==> src/rtl/dcache_port_arbiter.sv <==
// dcache_port_arbiter: shares one D-cache CPU port between the load/store unit (M0)
// and a debug/DMA master (M1). Define ARB_ROUND_ROBIN_EN for round-robin arbitration.
`default_nettype none

module dcache_port_arbiter #(
    parameter int DATA_W = 32,
    parameter int ADDR_W = 32
) (
    input  logic                ACLK,
    input  logic                ARESETn,
    input  logic                M0_REQ,
    input  logic                M0_WE,
    input  logic [ADDR_W-1:0]   M0_ADDR,
    input  logic [DATA_W-1:0]   M0_WDATA,
    input  logic [DATA_W/8-1:0] M0_WSTRB,
    output logic                M0_ACK,
    output logic [DATA_W-1:0]   M0_RDATA,
    input  logic                M1_REQ,
    input  logic                M1_WE,
    input  logic [ADDR_W-1:0]   M1_ADDR,
    input  logic [DATA_W-1:0]   M1_WDATA,
    input  logic [DATA_W/8-1:0] M1_WSTRB,
    output logic                M1_ACK,
    output logic [DATA_W-1:0]   M1_RDATA,
    output logic                CPU_REQ,
    output logic [ADDR_W-1:0]   CPU_REQ_ADDR,
    input  logic                CPU_REQ_VALID,
    input  logic [DATA_W-1:0]   CPU_REQ_DATA,
    output logic                CPU_WR_EN,
    output logic [DATA_W-1:0]   CPU_WR_DATA,
    output logic [DATA_W/8-1:0] CPU_WR_STRB,
    input  logic                BUSY,
    output logic                GNT_ID
);

    localparam int STRB_W = DATA_W / 8;

    typedef enum logic [2:0] {
        ST_IDLE     = 3'd0,
        ST_RD_WAIT  = 3'd1,
        ST_WR_ISSUE = 3'd2,
        ST_WR_BUSY  = 3'd3,
        ST_RESP     = 3'd4
    } state_t;

    state_t              state_q, state_d;
    logic                gnt_q, gnt_d;
    logic [ADDR_W-1:0]   addr_q, addr_d;
    logic [DATA_W-1:0]   wdata_q, wdata_d;
    logic [STRB_W-1:0]   wstrb_q, wstrb_d;
    logic                cpu_req_q, cpu_req_d;
    logic                wr_en_q, wr_en_d;
    logic [DATA_W-1:0]   rdata0_q, rdata0_d;
    logic [DATA_W-1:0]   rdata1_q, rdata1_d;
    logic                ack0_q, ack0_d;
    logic                ack1_q, ack1_d;
    logic                win_id;

`ifdef ARB_ROUND_ROBIN_EN
    logic prio_q;

    // Pointer moves to the requester that did not win the transaction just finished.
    always_ff @(posedge ACLK or negedge ARESETn) begin
        if (!ARESETn) begin
            prio_q <= 1'b0;
        end else if (state_q == ST_RESP) begin
            prio_q <= ~gnt_q;
        end
    end

    assign win_id = (M0_REQ && M1_REQ) ? prio_q : ~M0_REQ;
`else
    assign win_id = ~M0_REQ;
`endif

    always_comb begin
        state_d   = state_q;
        gnt_d     = gnt_q;
        addr_d    = addr_q;
        wdata_d   = wdata_q;
        wstrb_d   = wstrb_q;
        cpu_req_d = cpu_req_q;
        wr_en_d   = wr_en_q;
        rdata0_d  = rdata0_q;
        rdata1_d  = rdata1_q;
        ack0_d    = 1'b0;
        ack1_d    = 1'b0;

        case (state_q)
            ST_IDLE: begin
                if (M0_REQ || M1_REQ) begin
                    gnt_d  = win_id;
                    addr_d = win_id ? M1_ADDR : M0_ADDR;
                    if (win_id ? M1_WE : M0_WE) begin
                        wdata_d = win_id ? M1_WDATA : M0_WDATA;
                        wstrb_d = win_id ? M1_WSTRB : M0_WSTRB;
                        wr_en_d = 1'b1;
                        state_d = ST_WR_ISSUE;
                    end else begin
                        cpu_req_d = 1'b1;
                        state_d   = ST_RD_WAIT;
                    end
                end
            end
            ST_RD_WAIT: begin
                if (CPU_REQ_VALID) begin
                    cpu_req_d = 1'b0;
                    if (gnt_q) begin
                        rdata1_d = CPU_REQ_DATA;
                        ack1_d   = 1'b1;
                    end else begin
                        rdata0_d = CPU_REQ_DATA;
                        ack0_d   = 1'b1;
                    end
                    state_d = ST_RESP;
                end
            end
            ST_WR_ISSUE: begin
                if (BUSY) begin
                    state_d = ST_WR_BUSY;
                end
            end
            ST_WR_BUSY: begin
                if (!BUSY) begin
                    wr_en_d = 1'b0;
                    wdata_d = '0;
                    wstrb_d = '0;
                    ack0_d  = ~gnt_q;
                    ack1_d  = gnt_q;
                    state_d = ST_RESP;
                end
            end
            ST_RESP: begin
                state_d = ST_IDLE;
            end
            default: begin
                state_d = ST_IDLE;
            end
        endcase
    end

    always_ff @(posedge ACLK or negedge ARESETn) begin
        if (!ARESETn) begin
            state_q   <= ST_IDLE;
            gnt_q     <= 1'b0;
            addr_q    <= '0;
            wdata_q   <= '0;
            wstrb_q   <= '0;
            cpu_req_q <= 1'b0;
            wr_en_q   <= 1'b0;
            rdata0_q  <= '0;
            rdata1_q  <= '0;
            ack0_q    <= 1'b0;
            ack1_q    <= 1'b0;
        end else begin
            state_q   <= state_d;
            gnt_q     <= gnt_d;
            addr_q    <= addr_d;
            wdata_q   <= wdata_d;
            wstrb_q   <= wstrb_d;
            cpu_req_q <= cpu_req_d;
            wr_en_q   <= wr_en_d;
            rdata0_q  <= rdata0_d;
            rdata1_q  <= rdata1_d;
            ack0_q    <= ack0_d;
            ack1_q    <= ack1_d;
        end
    end

    assign M0_ACK       = ack0_q;
    assign M1_ACK       = ack1_q;
    assign M0_RDATA     = rdata0_q;
    assign M1_RDATA     = rdata1_q;
    assign CPU_REQ      = cpu_req_q;
    assign CPU_REQ_ADDR = addr_q;
    assign CPU_WR_EN    = wr_en_q;
    assign CPU_WR_DATA  = wdata_q;
    assign CPU_WR_STRB  = wstrb_q;
    assign GNT_ID       = gnt_q;

endmodule

`default_nettype wire

==> config.mk <==
export PLATFORM = ihp-sg13g2
export DESIGN_NAME = dcache_port_arbiter
export DESIGN_NICKNAME = d
export VERILOG_FILES = /design/src/rtl/dcache_port_arbiter.sv
export SDC_FILE = /design/constraint.sdc
export NUM_CORES = 1
export LEC_CHECK = 0
export BUFFER_PORTS_ARGS = -buffer_cell sg13g2_buf_2
export CELL_PAD_IN_SITES_DETAIL_PLACEMENT = 1
export CELL_PAD_IN_SITES_GLOBAL_PLACEMENT = 2
export CORE_UTILIZATION = 32
export DETAILED_ROUTE_END_ITERATION = 8
export GPL_ROUTABILITY_DRIVEN = 0
export GPL_TIMING_DRIVEN = 0
export PLACE_DENSITY_LB_ADDON = 0.1
export SLEW_MARGIN = 20
export SYNTH_ARGS = -nofsm -noshare
export SYNTH_HDL_FRONTEND = slang
export SYNTH_SLANG_ARGS = --single-unit
==> constraint.sdc <==
create_clock -name ACLK -period 1.2 [get_ports ACLK]
set_input_delay 0.06 -clock ACLK [delete_from_list [all_inputs] [get_ports ACLK]]
set_output_delay 0.06 -clock ACLK [all_outputs]
set_load 0.01 [all_outputs]
==> impl_metrics.toml, run 1 <==
[run_status]
outcome = "finished with violations"
violations = "max-fanout violations, negative setup slack"

[synth]
yosysWarnings = 1
synth_commonest_cells = "dfrbpq_1, mux2_1, a21oi_1"
yosysTopAreaCellShare = 0.590
syn_area_um2 = 11600
yosysSeqAreaShare = 0.590
yosys.cell_types.count = 24
yosys_register_bits = 140
synth_top_flop_cell = "dfrbpq_1"
synth_cells = 555
yosys.area.top_type = "dfrbpq_1"
synthTopCellsByArea = "dfrbpq_1, mux2_1, a21oi_1, nor2b_1, o21ai_1"
avgSynthCellArea_um2 = 20.9
syn_nets = 731
yosysMostFrequentCell = "dfrbpq_1"

[timing]
skew_ps = 22.5
final.period_utilization = 1.03
slew_headroom = 0.897
drv_fanout = 1
finalHoldViolCount = 0
fmax_mhz = 808
setup_violations = 32
fin_crit_ps = 1240
tightest_slew_ps = 259
fin_ws_ps = -37.1
slew_viol_final = 0
rsz0062_at_grt = "yes"

[routing]
wl_per_cell_um = 33.6
drt_iter0_drc = 329
vias = 6145
vias_per_cell = 5.38
ant_nets = 0
drc_errors = 0
drt_first_pass_iters = 4
wl_mm = 38.4

[critical_path]
crit_buf_inv = 6
cp-end-kind = "flop"
arrival_ps = 1490
start_kind = "flop"
cp.required_ps = 1450
path_delay_family = "buffers and inverters"
crit_type = "reg2reg"
slowest_stage = "dfrbpq_1"
path_max_fanout = 7
crit_path_cell_trace = "buf_2 > buf_8 > nor2_2 > a21o_1 > nand4_1 > buf_8 > buf_16 > buf_16 > buf_1 > mux2_1"
slowest_delay_ps = 170

[power_and_ir_drop]
ir_worst_vdd_mv = 13.2
p_switching_w = 0.00563
power_frac_comb = 0.325
clockPowerShare = 0.244
p_int_w = 0.0180
netSwitchingFraction = 0.239
report.power.total_w = 0.0236
leakage_nw = 1120
p_per_area_nw_per_um2 = 1200
power_frac_seq = 0.432

[clock_tree]
cts_inserted_buffers = 49
cts-root-buf = "buf_8"
clk_latency_ps = 380
clk_pin_slew_ps = 30
cts.sinks = 140
cts_tree = "done"
cts_buffer_depth = 3
h-tree-depth = 5

[final_layout]
n_antenna_cell = 0
fin_nets = 1308
area_growth_pct = 69.8
fin_util = 0.549
drive_gt1_frac = 0.382
finish.instance_area_um2 = 19700

[grt]
track_usage = 0.0956
grt_pass1_vias = 6866
antenna_found_initial = 0
grt_max_degree = 17
gr-total-overflow = 0
grt_first_pass_wirelength_mm = 54.5

[run]
cap_violations = 0

[min_path]
hp-class = "in2reg"

[placed_design]
dpl_worst_slack_ps = -662
io_buffers = 311
dp_hpwl_mm = 28.2
dpl_cell_area_um2 = 14900

[die]
die_y_um = 226
tap-cell-count = 0
io_pins = 313
start_util = 0.324
dieWidth_um = 226
dieArea_um2 = 50900
rows = 50
coreArea_um2 = 35900
-- path summary, 6_finish.rpt --
path	slack, ps	cells after the start	start	to
worst max register to register	-40	10	state_q[1]$_DFFE_PN0P_	CPU_WR_DATA[25]$_DFFE_PN0P_
worst min-delay path	10	4	M0_WDATA[9]	CPU_WR_DATA[9]$_DFFE_PN0P_
worst min register to register	280	2	CPU_REQ_ADDR[11]$_DFFE_PN0P_	CPU_REQ_ADDR[11]$_DFFE_PN0P_
min in group asynchronous	220	3	ARESETn	CPU_WR_DATA[16]$_DFFE_PN0P_
worst max-delay path	-40	10	state_q[1]$_DFFE_PN0P_	CPU_WR_DATA[25]$_DFFE_PN0P_
max in group asynchronous	190	6	ARESETn	M0_RDATA[30]$_DFFE_PN0P_
-- what timing repair did --
| item | CTS | global route |
|---|---|---|
| pin swaps | 6 | 16 |
| gates resized for setup | 76 | 53 |
| setup endpoints to repair | 129 | 125 |
| hold buffers | 125 | 0 |
| setup buffers | 13 | 16 |
| endpoints found under the hold margin | 126 | 0 |
-- through the flow --
step | instances | hold slack (ps) | setup TNS [ps]
final | 1142 | 10.2 | -481
after global routing | 1142 | 16.2 | -6190
after CTS | 1127 | 0.115 | -608
after detailed placement | 928 | 261 | -50010
after global placement | 866 | 257 | -114000
after floorplan | 555 | 157 | 0
-- cells by family (layout without fill, tap and decap cells) --
family          Yosys count  in the layout  synth area share
mux                     102            102             0.159
compound gates          111            111            0.0874
buf+inv                  47            634            0.0521
flops                   140            140             0.590
simple gates            155            155             0.111
-- routing by layer --
metal   vias to the layer above  wire length, um  GRT usage
Metal2                     2906            21700      0.245
Metal3                       61            16200      0.146
Metal5                        -                0          0
Metal1                     3178                -          -
Metal4                        0              513    0.00267
-- worst register-to-register path, stage by stage (launching register included) --
cell and delay [ps]:
dfrbpq_1 170, buf_2 80, buf_8 80, nor2_2 60, a21o_1 100, nand4_1 130
buf_8 120, buf_16 80, buf_16 70, buf_1 90, mux2_1 140
-- state kept, by name (all words and copies together) (netlist names), 3 cells and up --
signal / cells
CPU_REQ_ADDR: 32
CPU_WR_DATA: 32
M0_RDATA: 32
M1_RDATA: 32
CPU_WR_STRB: 4
state_q: 3
-- layout make-up --
class	instances	area, um2
clock inverters	12	65.3
repair buffers	528	6320
fillers	2246	16200
flip-flops and latches	140	6860
plain buffers	40	764
clock buffers	49	1500
multi-input cells	368	4190
inverters	5	27.2
-- power groups by stage --
stage / clock, W / sequential [W] / combinational [W]
floorplan: 0 / 0.0105 / 0.00276
global placement: 0 / 0.0101 / 0.00578
detailed placement: 0 / 0.0102 / 0.00609
CTS: 0.00577 / 0.0102 / 0.00713
global route: 0.00605 / 0.0103 / 0.00822
finish: 0.00575 / 0.0102 / 0.00766
-- cells in the final DEF, fill, tap and decap left out --
cell type,n
nand4_1,2
dfrbpq_1,139
dfrbpq_2,1
a221oi_1,1
nor2b_2,1
buf_4,5
buf_1,69
nand3_1,3
nand2_1,31
nor2b_1,69
and2_1,2
nand2_2,3
a21oi_1,71
dlygate4sd3_1,125
mux2_1,101
nor3_2,1
or2_1,1
buf_8,63
or4_1,1
nor2_2,5
buf_2,320
nor3_1,2
nor2_1,33
mux2_2,1
o21ai_1,38
and2_2,1
inv_1,17
a21o_1,1
buf_16,35
Power figures use the tool's default switching activity.
==> inputs of run 2 (changes only) <==
--- a/config.mk
+++ b/config.mk
@@ -6,12 +6,12 @@
 export NUM_CORES = 1
 export LEC_CHECK = 0
 export BUFFER_PORTS_ARGS = -buffer_cell sg13g2_buf_2
+export CAP_MARGIN = 20
 export CELL_PAD_IN_SITES_DETAIL_PLACEMENT = 1
 export CELL_PAD_IN_SITES_GLOBAL_PLACEMENT = 2
 export CORE_UTILIZATION = 32
 export DETAILED_ROUTE_END_ITERATION = 8
 export GPL_ROUTABILITY_DRIVEN = 0
-export GPL_TIMING_DRIVEN = 0
 export PLACE_DENSITY_LB_ADDON = 0.1
 export SLEW_MARGIN = 20
 export SYNTH_ARGS = -nofsm -noshare
==> run 2 against run 1 <==
Compared with the run above:
- the flow finishes with violations (max-fanout violations)
- count of clock-buffer cells in the layout stayed put
- utilization is 4.3 points lower
- register-to-register slack better by 130 ps
- largest cell class is now registers
- highest routed layer unchanged
==> impl_metrics.toml, run 2 (synthesis results as in run 1) <==
[timing]
skew_ps = 8.62
fin_crit_ps = 1110
fmax_mhz = 903
finalHoldWorstSlack_ps = 14.8
setup_violations = 0
rsz0062_at_grt = "no"
final.period_utilization = 0.923
fin_ws_ps = 93.0
tightest_slew_ps = 278
slew_viol_final = 0
drv_fanout = 1
slew_headroom = 0.889
tns_ps = 0
finalHoldViolCount = 0

[routing]
wl_per_cell_um = 30.4
drt_iter0_drc = 278
vias_per_cell = 5.29
drt_first_pass_iters = 4
vias = 5803
drc_errors = 0
wl_mm = 33.4
ant_nets = 0

[die]
coreArea_um2 = 35900
die_y_um = 226
tap-cell-count = 0
io_pins = 313
dieWidth_um = 226
start_util = 0.324
dieArea_um2 = 50900
rows = 50

[power_and_ir_drop]
p_per_area_nw_per_um2 = 1200
leakage_nw = 1190
ir_worst_vdd_mv = 19.9

[final_layout]
fin_nets = 1262
area_growth_pct = 56.5
drive_gt1_frac = 0.363
final_common_cell = "buf_2"
most-common-layout-cells = "buf_2, dfrbpq_1, dlygate4sd3_1, mux2_1, a21oi_1"
n_antenna_cell = 0

[grt]
antenna_found_initial = 0
track_usage = 0.0855
grt_first_pass_wirelength_mm = 49.2
gr-total-overflow = 0
grt_pass1_vias = 6520
grt_max_degree = 17

[min_path]
min-delay-start = "M0_WDATA[9]"
hp-class = "in2reg"

[placed_design]
dp_hpwl_mm = 26.2
io_buffers = 312
dpl_worst_slack_ps = 18.0

[clock_tree]
clk_pin_slew_ps = 30
cts_buffer_depth = 3
clk_latency_ps = 370
cts_inserted_buffers = 49
cts-root-buf = "buf_8"
cts.sinks = 140
cts_tree = "done"
h-tree-depth = 5

[critical_path]
reg2reg_from = "state_q[0]$_DFFE_PN0P_"
start_kind = "flop"
crit_path_cell_trace = "nor2b_2 > nand3_1 > nor2_2 > buf_8 > buf_4 > mux2_1"
cp.required_ps = 1440
cp-end-kind = "flop"
slowest_delay_ps = 220
arrival_ps = 1350
slowest_stage = "dfrbpq_2"
cp-startpoint = "state_q[0]$_DFFE_PN0P_"
rrSetupSlack_ps = 90
path_max_fanout = 8
crit_type = "reg2reg"

[run]
cap_violations = 0

[run_status]
outcome = "finished with violations"
violations = "max-fanout violations"
[run 2: changes by cell type in the layout (fill, tap and decap cells not counted), sizes merged]
cell and change:
buf -34, dlygate4sd3 -12
[run 2: final cells by class]
| cell class | instances | area [um2] |
|---|---|---|
| Inverter | 5 | 27.2 |
| Clock buffer | 49 | 1500 |
| Fill cell | 2309 | 17700 |
| Clock inverter | 12 | 65.3 |
| Multi-Input combinational cell | 368 | 4160 |
| Sequential cell | 140 | 6860 |
| Timing Repair Buffer | 522 | 5570 |
[run 2: final timing paths]
check                                               end  cells past startpoint
setup reg to reg                M0_RDATA[3]$_DFFE_PN0P_                      6
max in group asynchronous   CPU_REQ_ADDR[4]$_DFFE_PN0P_                      4
min in group asynchronous   CPU_WR_DATA[20]$_DFFE_PN0P_                      2
hold / removal               CPU_WR_DATA[9]$_DFFE_PN0P_                      4
setup / recovery                M0_RDATA[3]$_DFFE_PN0P_                      6
hold reg to reg            CPU_REQ_ADDR[20]$_DFFE_PN0P_                      2
[run 2: power breakdown]
| group | switching (W) | internal [W] |
|---|---|---|
| logic | 0.00259 | 0.00325 |
| clock network | 0.00170 | 0.00398 |
| registers | 0.000820 | 0.00941 |
| total | 0.00511 | 0.0166 |
[run 2: timing repair]
item	4_1_cts	5_1_grt
hold buffers	113	0
gates resized for setup	0	6
endpoints found under the setup margin	0	78
setup buffers	0	4
hold endpoints to repair	116	0
[run 2: critical path: cells and delay by family (launching register included)]
| family | cells | cell delay [ps] |
|---|---|---|
| muxes | 1 | 170 |
| buffers and inverters | 2 | 230 |
| and+or+nand+nor | 3 | 370 |
| DFF | 1 | 220 |
[run 2: through the flow]
step           total power [W]  utilization  instances  area, um2
3_3_place_gp            0.0157        0.410        918      14700
2_1_floorplan           0.0132            -        555      11600
5_1_grt                 0.0228        0.506       1096      18200
4_1_cts                 0.0219        0.505       1092      18100
3_5_place_dp            0.0159        0.410        918      14700
6_report                0.0217        0.506       1096      18200
[run 2: per-layer routing]
layer,wire [um],part of all wire,track usage
Metal3,14800,0.44,0.134
Metal5,0,0,0
Metal4,357,0.011,0.000603
Metal2,18200,0.54,0.216
==> inputs of run 3 (changes only) <==
--- a/config.mk
+++ b/config.mk
@@ -11,8 +11,9 @@
 export CELL_PAD_IN_SITES_GLOBAL_PLACEMENT = 2
 export CORE_UTILIZATION = 32
 export DETAILED_ROUTE_END_ITERATION = 8
-export GPL_ROUTABILITY_DRIVEN = 0
 export PLACE_DENSITY_LB_ADDON = 0.1
+export RECOVER_POWER = 25
+export SKIP_CTS_REPAIR_TIMING = 1
 export SLEW_MARGIN = 20
 export SYNTH_ARGS = -nofsm -noshare
 export SYNTH_HDL_FRONTEND = slang
==> run 3 against run 2 <==
Compared with the run above:
- critical path depth shrank 1
- worst hold slack got worse by 37 ps
- power decreased by 0.83%
- register-to-register slack about the same
- die area stayed put
- flip-flop and latch count did not move
- the flow finishes with violations (negative hold slack, max-fanout violations)
- maximum frequency decreased by 0.82%
- non-clock buffer count fell by 12
==> impl_metrics.toml, run 3 (synthesis results as in run 1) <==
[run_status]
outcome = "finished with violations"
violations = "negative hold slack, max-fanout violations"

[min_path]
min_path_cells = 4
min-delay-start = "M1_ADDR[21]"
hold_end = "CPU_REQ_ADDR[21]$_DFFE_PN0P_"
hp-class = "in2reg"

[timing]
finalHoldViolCount = 6
final.period_utilization = 0.930
skew_ps = 14.7
setup_violations = 0
slew_viol_final = 0
slew_headroom = 0.888
fin_crit_ps = 1120
fmax_mhz = 896
rsz0062_at_grt = "no"
tns_ps = 0
drv_fanout = 1
finalHoldWorstSlack_ps = -22.1
tightest_slew_ps = 280

[critical_path]
rrSetupSlack_ps = 80
cp.required_ps = 1450
rr_endpoint = "M1_RDATA[27]$_DFFE_PN0P_"
arrival_ps = 1370
r2r.worst_path.cells = 5
reg2reg_from = "state_q[0]$_DFFE_PN0P_"
start_kind = "flop"
path_max_fanout = 8
cp-end-kind = "flop"
crit_type = "reg2reg"

[grt]
grt_max_degree = 17
grt_use_metal4 = 0
grt-busiest-layer = "Metal2"
antenna_found_initial = 0
grt_first_pass_wirelength_mm = 46.1
gr-total-overflow = 0
use_metal2 = 0.199
track_usage = 0.0811
grt_util_metal3 = 0.132
grt_pass1_vias = 6067

[power_and_ir_drop]
leakage_nw = 1200
ir_worst_vdd_mv = 19.9
p_int_w = 0.0165
power_frac_comb = 0.263
power_frac_seq = 0.474
clockPowerShare = 0.263
p_per_area_nw_per_um2 = 1200
p_switching_w = 0.00510
netSwitchingFraction = 0.237

[routing]
drt_iter0_drc = 267
vias = 5771
metal4_length_um = 302
vias_per_cell = 5.32
ant_nets = 0
metal3WireLength_mm = 14.8
drt_first_pass_iters = 4
wl_per_cell_um = 30.7
metal2_length_mm = 18.1
wl_mm = 33.2
drc_errors = 0

[final_layout]
area_growth_pct = 54.1
final_common_cell = "buf_2"
most-common-layout-cells = "buf_2, dfrbpq_1, buf_1, dlygate4sd3_1, mux2_1"
fin_nets = 1250
final_cells = 1084
n_antenna_cell = 0
drive_gt1_frac = 0.326

[die]
rows = 50
dieArea_um2 = 50900
start_util = 0.324
io_pins = 313
die_y_um = 226
tap-cell-count = 0
dieWidth_um = 226
coreArea_um2 = 35900

[clock_tree]
cts_buffer_depth = 3
clk_latency_ps = 370
cts_tree = "done"
cts.sinks = 140
clk_pin_slew_ps = 20
h-tree-depth = 5
cts-root-buf = "buf_8"
cts_inserted_buffers = 49

[placed_design]
io_buffers = 312
place_congestion = 0.589
dp_hpwl_mm = 26.2
place_inst = 918

[run]
cap_violations = 0
==> run 3: through the flow <==
step                hold WS (ps)  instance area [um2]   util  setup slack [ps]  power [W]
CTS                         -138                16300  0.454              13.6     0.0216
detailed placement           261                14700  0.410              18.0     0.0159
global placement             257                14700  0.410              44.8     0.0157
finish                     -22.1                17900  0.499              83.8     0.0216
floorplan                    157                11600      -               148     0.0132
global route             -0.0315                17900  0.499             0.768     0.0226
==> run 3: layout make-up <==
class	count	area, um2
clock buffers	49	1500
clock inverters	12	65.3
fillers	2331	18000
inverters	5	27.2
multi-input cells	368	4160
flip-flops and latches	140	6860
repair buffers	510	5300
==> run 3: metal layers <==
| metal | up-vias | share of wire |
|---|---|---|
| Metal4 | 0 | 0.0091 |
| Metal3 | 48 | 0.45 |
| Metal1 | 3059 | - |
| Metal2 | 2664 | 0.55 |
| Metal5 | - | 0 |
==> run 3: worst max path at each step <==
| stage | slack [ps] | cells after the start | endpoint | start |
|---|---|---|---|---|
| floorplan | 150 | 6 | M0_RDATA[10]$_DFFE_PN0P_ | state_q[0]$_DFFE_PN0P_ |
| global placement | 40 | 5 | M1_RDATA[24]$_DFFE_PN0P_ | state_q[0]$_DFFE_PN0P_ |
| detailed placement | 20 | 5 | M1_RDATA[24]$_DFFE_PN0P_ | state_q[0]$_DFFE_PN0P_ |
| CTS | 10 | 6 | CPU_WR_DATA[15]$_DFFE_PN0P_ | state_q[1]$_DFFE_PN0P_ |
| global route | 0.8 | 6 | CPU_WR_DATA[6]$_DFFE_PN0P_ | state_q[1]$_DFFE_PN0P_ |
| finish | 80 | 5 | M1_RDATA[27]$_DFFE_PN0P_ | state_q[0]$_DFFE_PN0P_ |
==> run 3: critical path: stages (launching register included) <==
cell,delay [ps]
dfrbpq_2,220
nor2b_2,150
nand4_1,170
buf_4,150
buf_2,150
mux2_1,160
==> run 3: power groups by stage <==
stage	combinational [W]	clock, W	sequential (W)
2_1_floorplan	0.00276	0	0.0105
3_3_place_gp	0.00547	0	0.0102
3_5_place_dp	0.00558	0	0.0103
4_1_cts	0.00560	0.00573	0.0103
5_1_grt	0.00616	0.00597	0.0104
6_report	0.00567	0.00567	0.0102
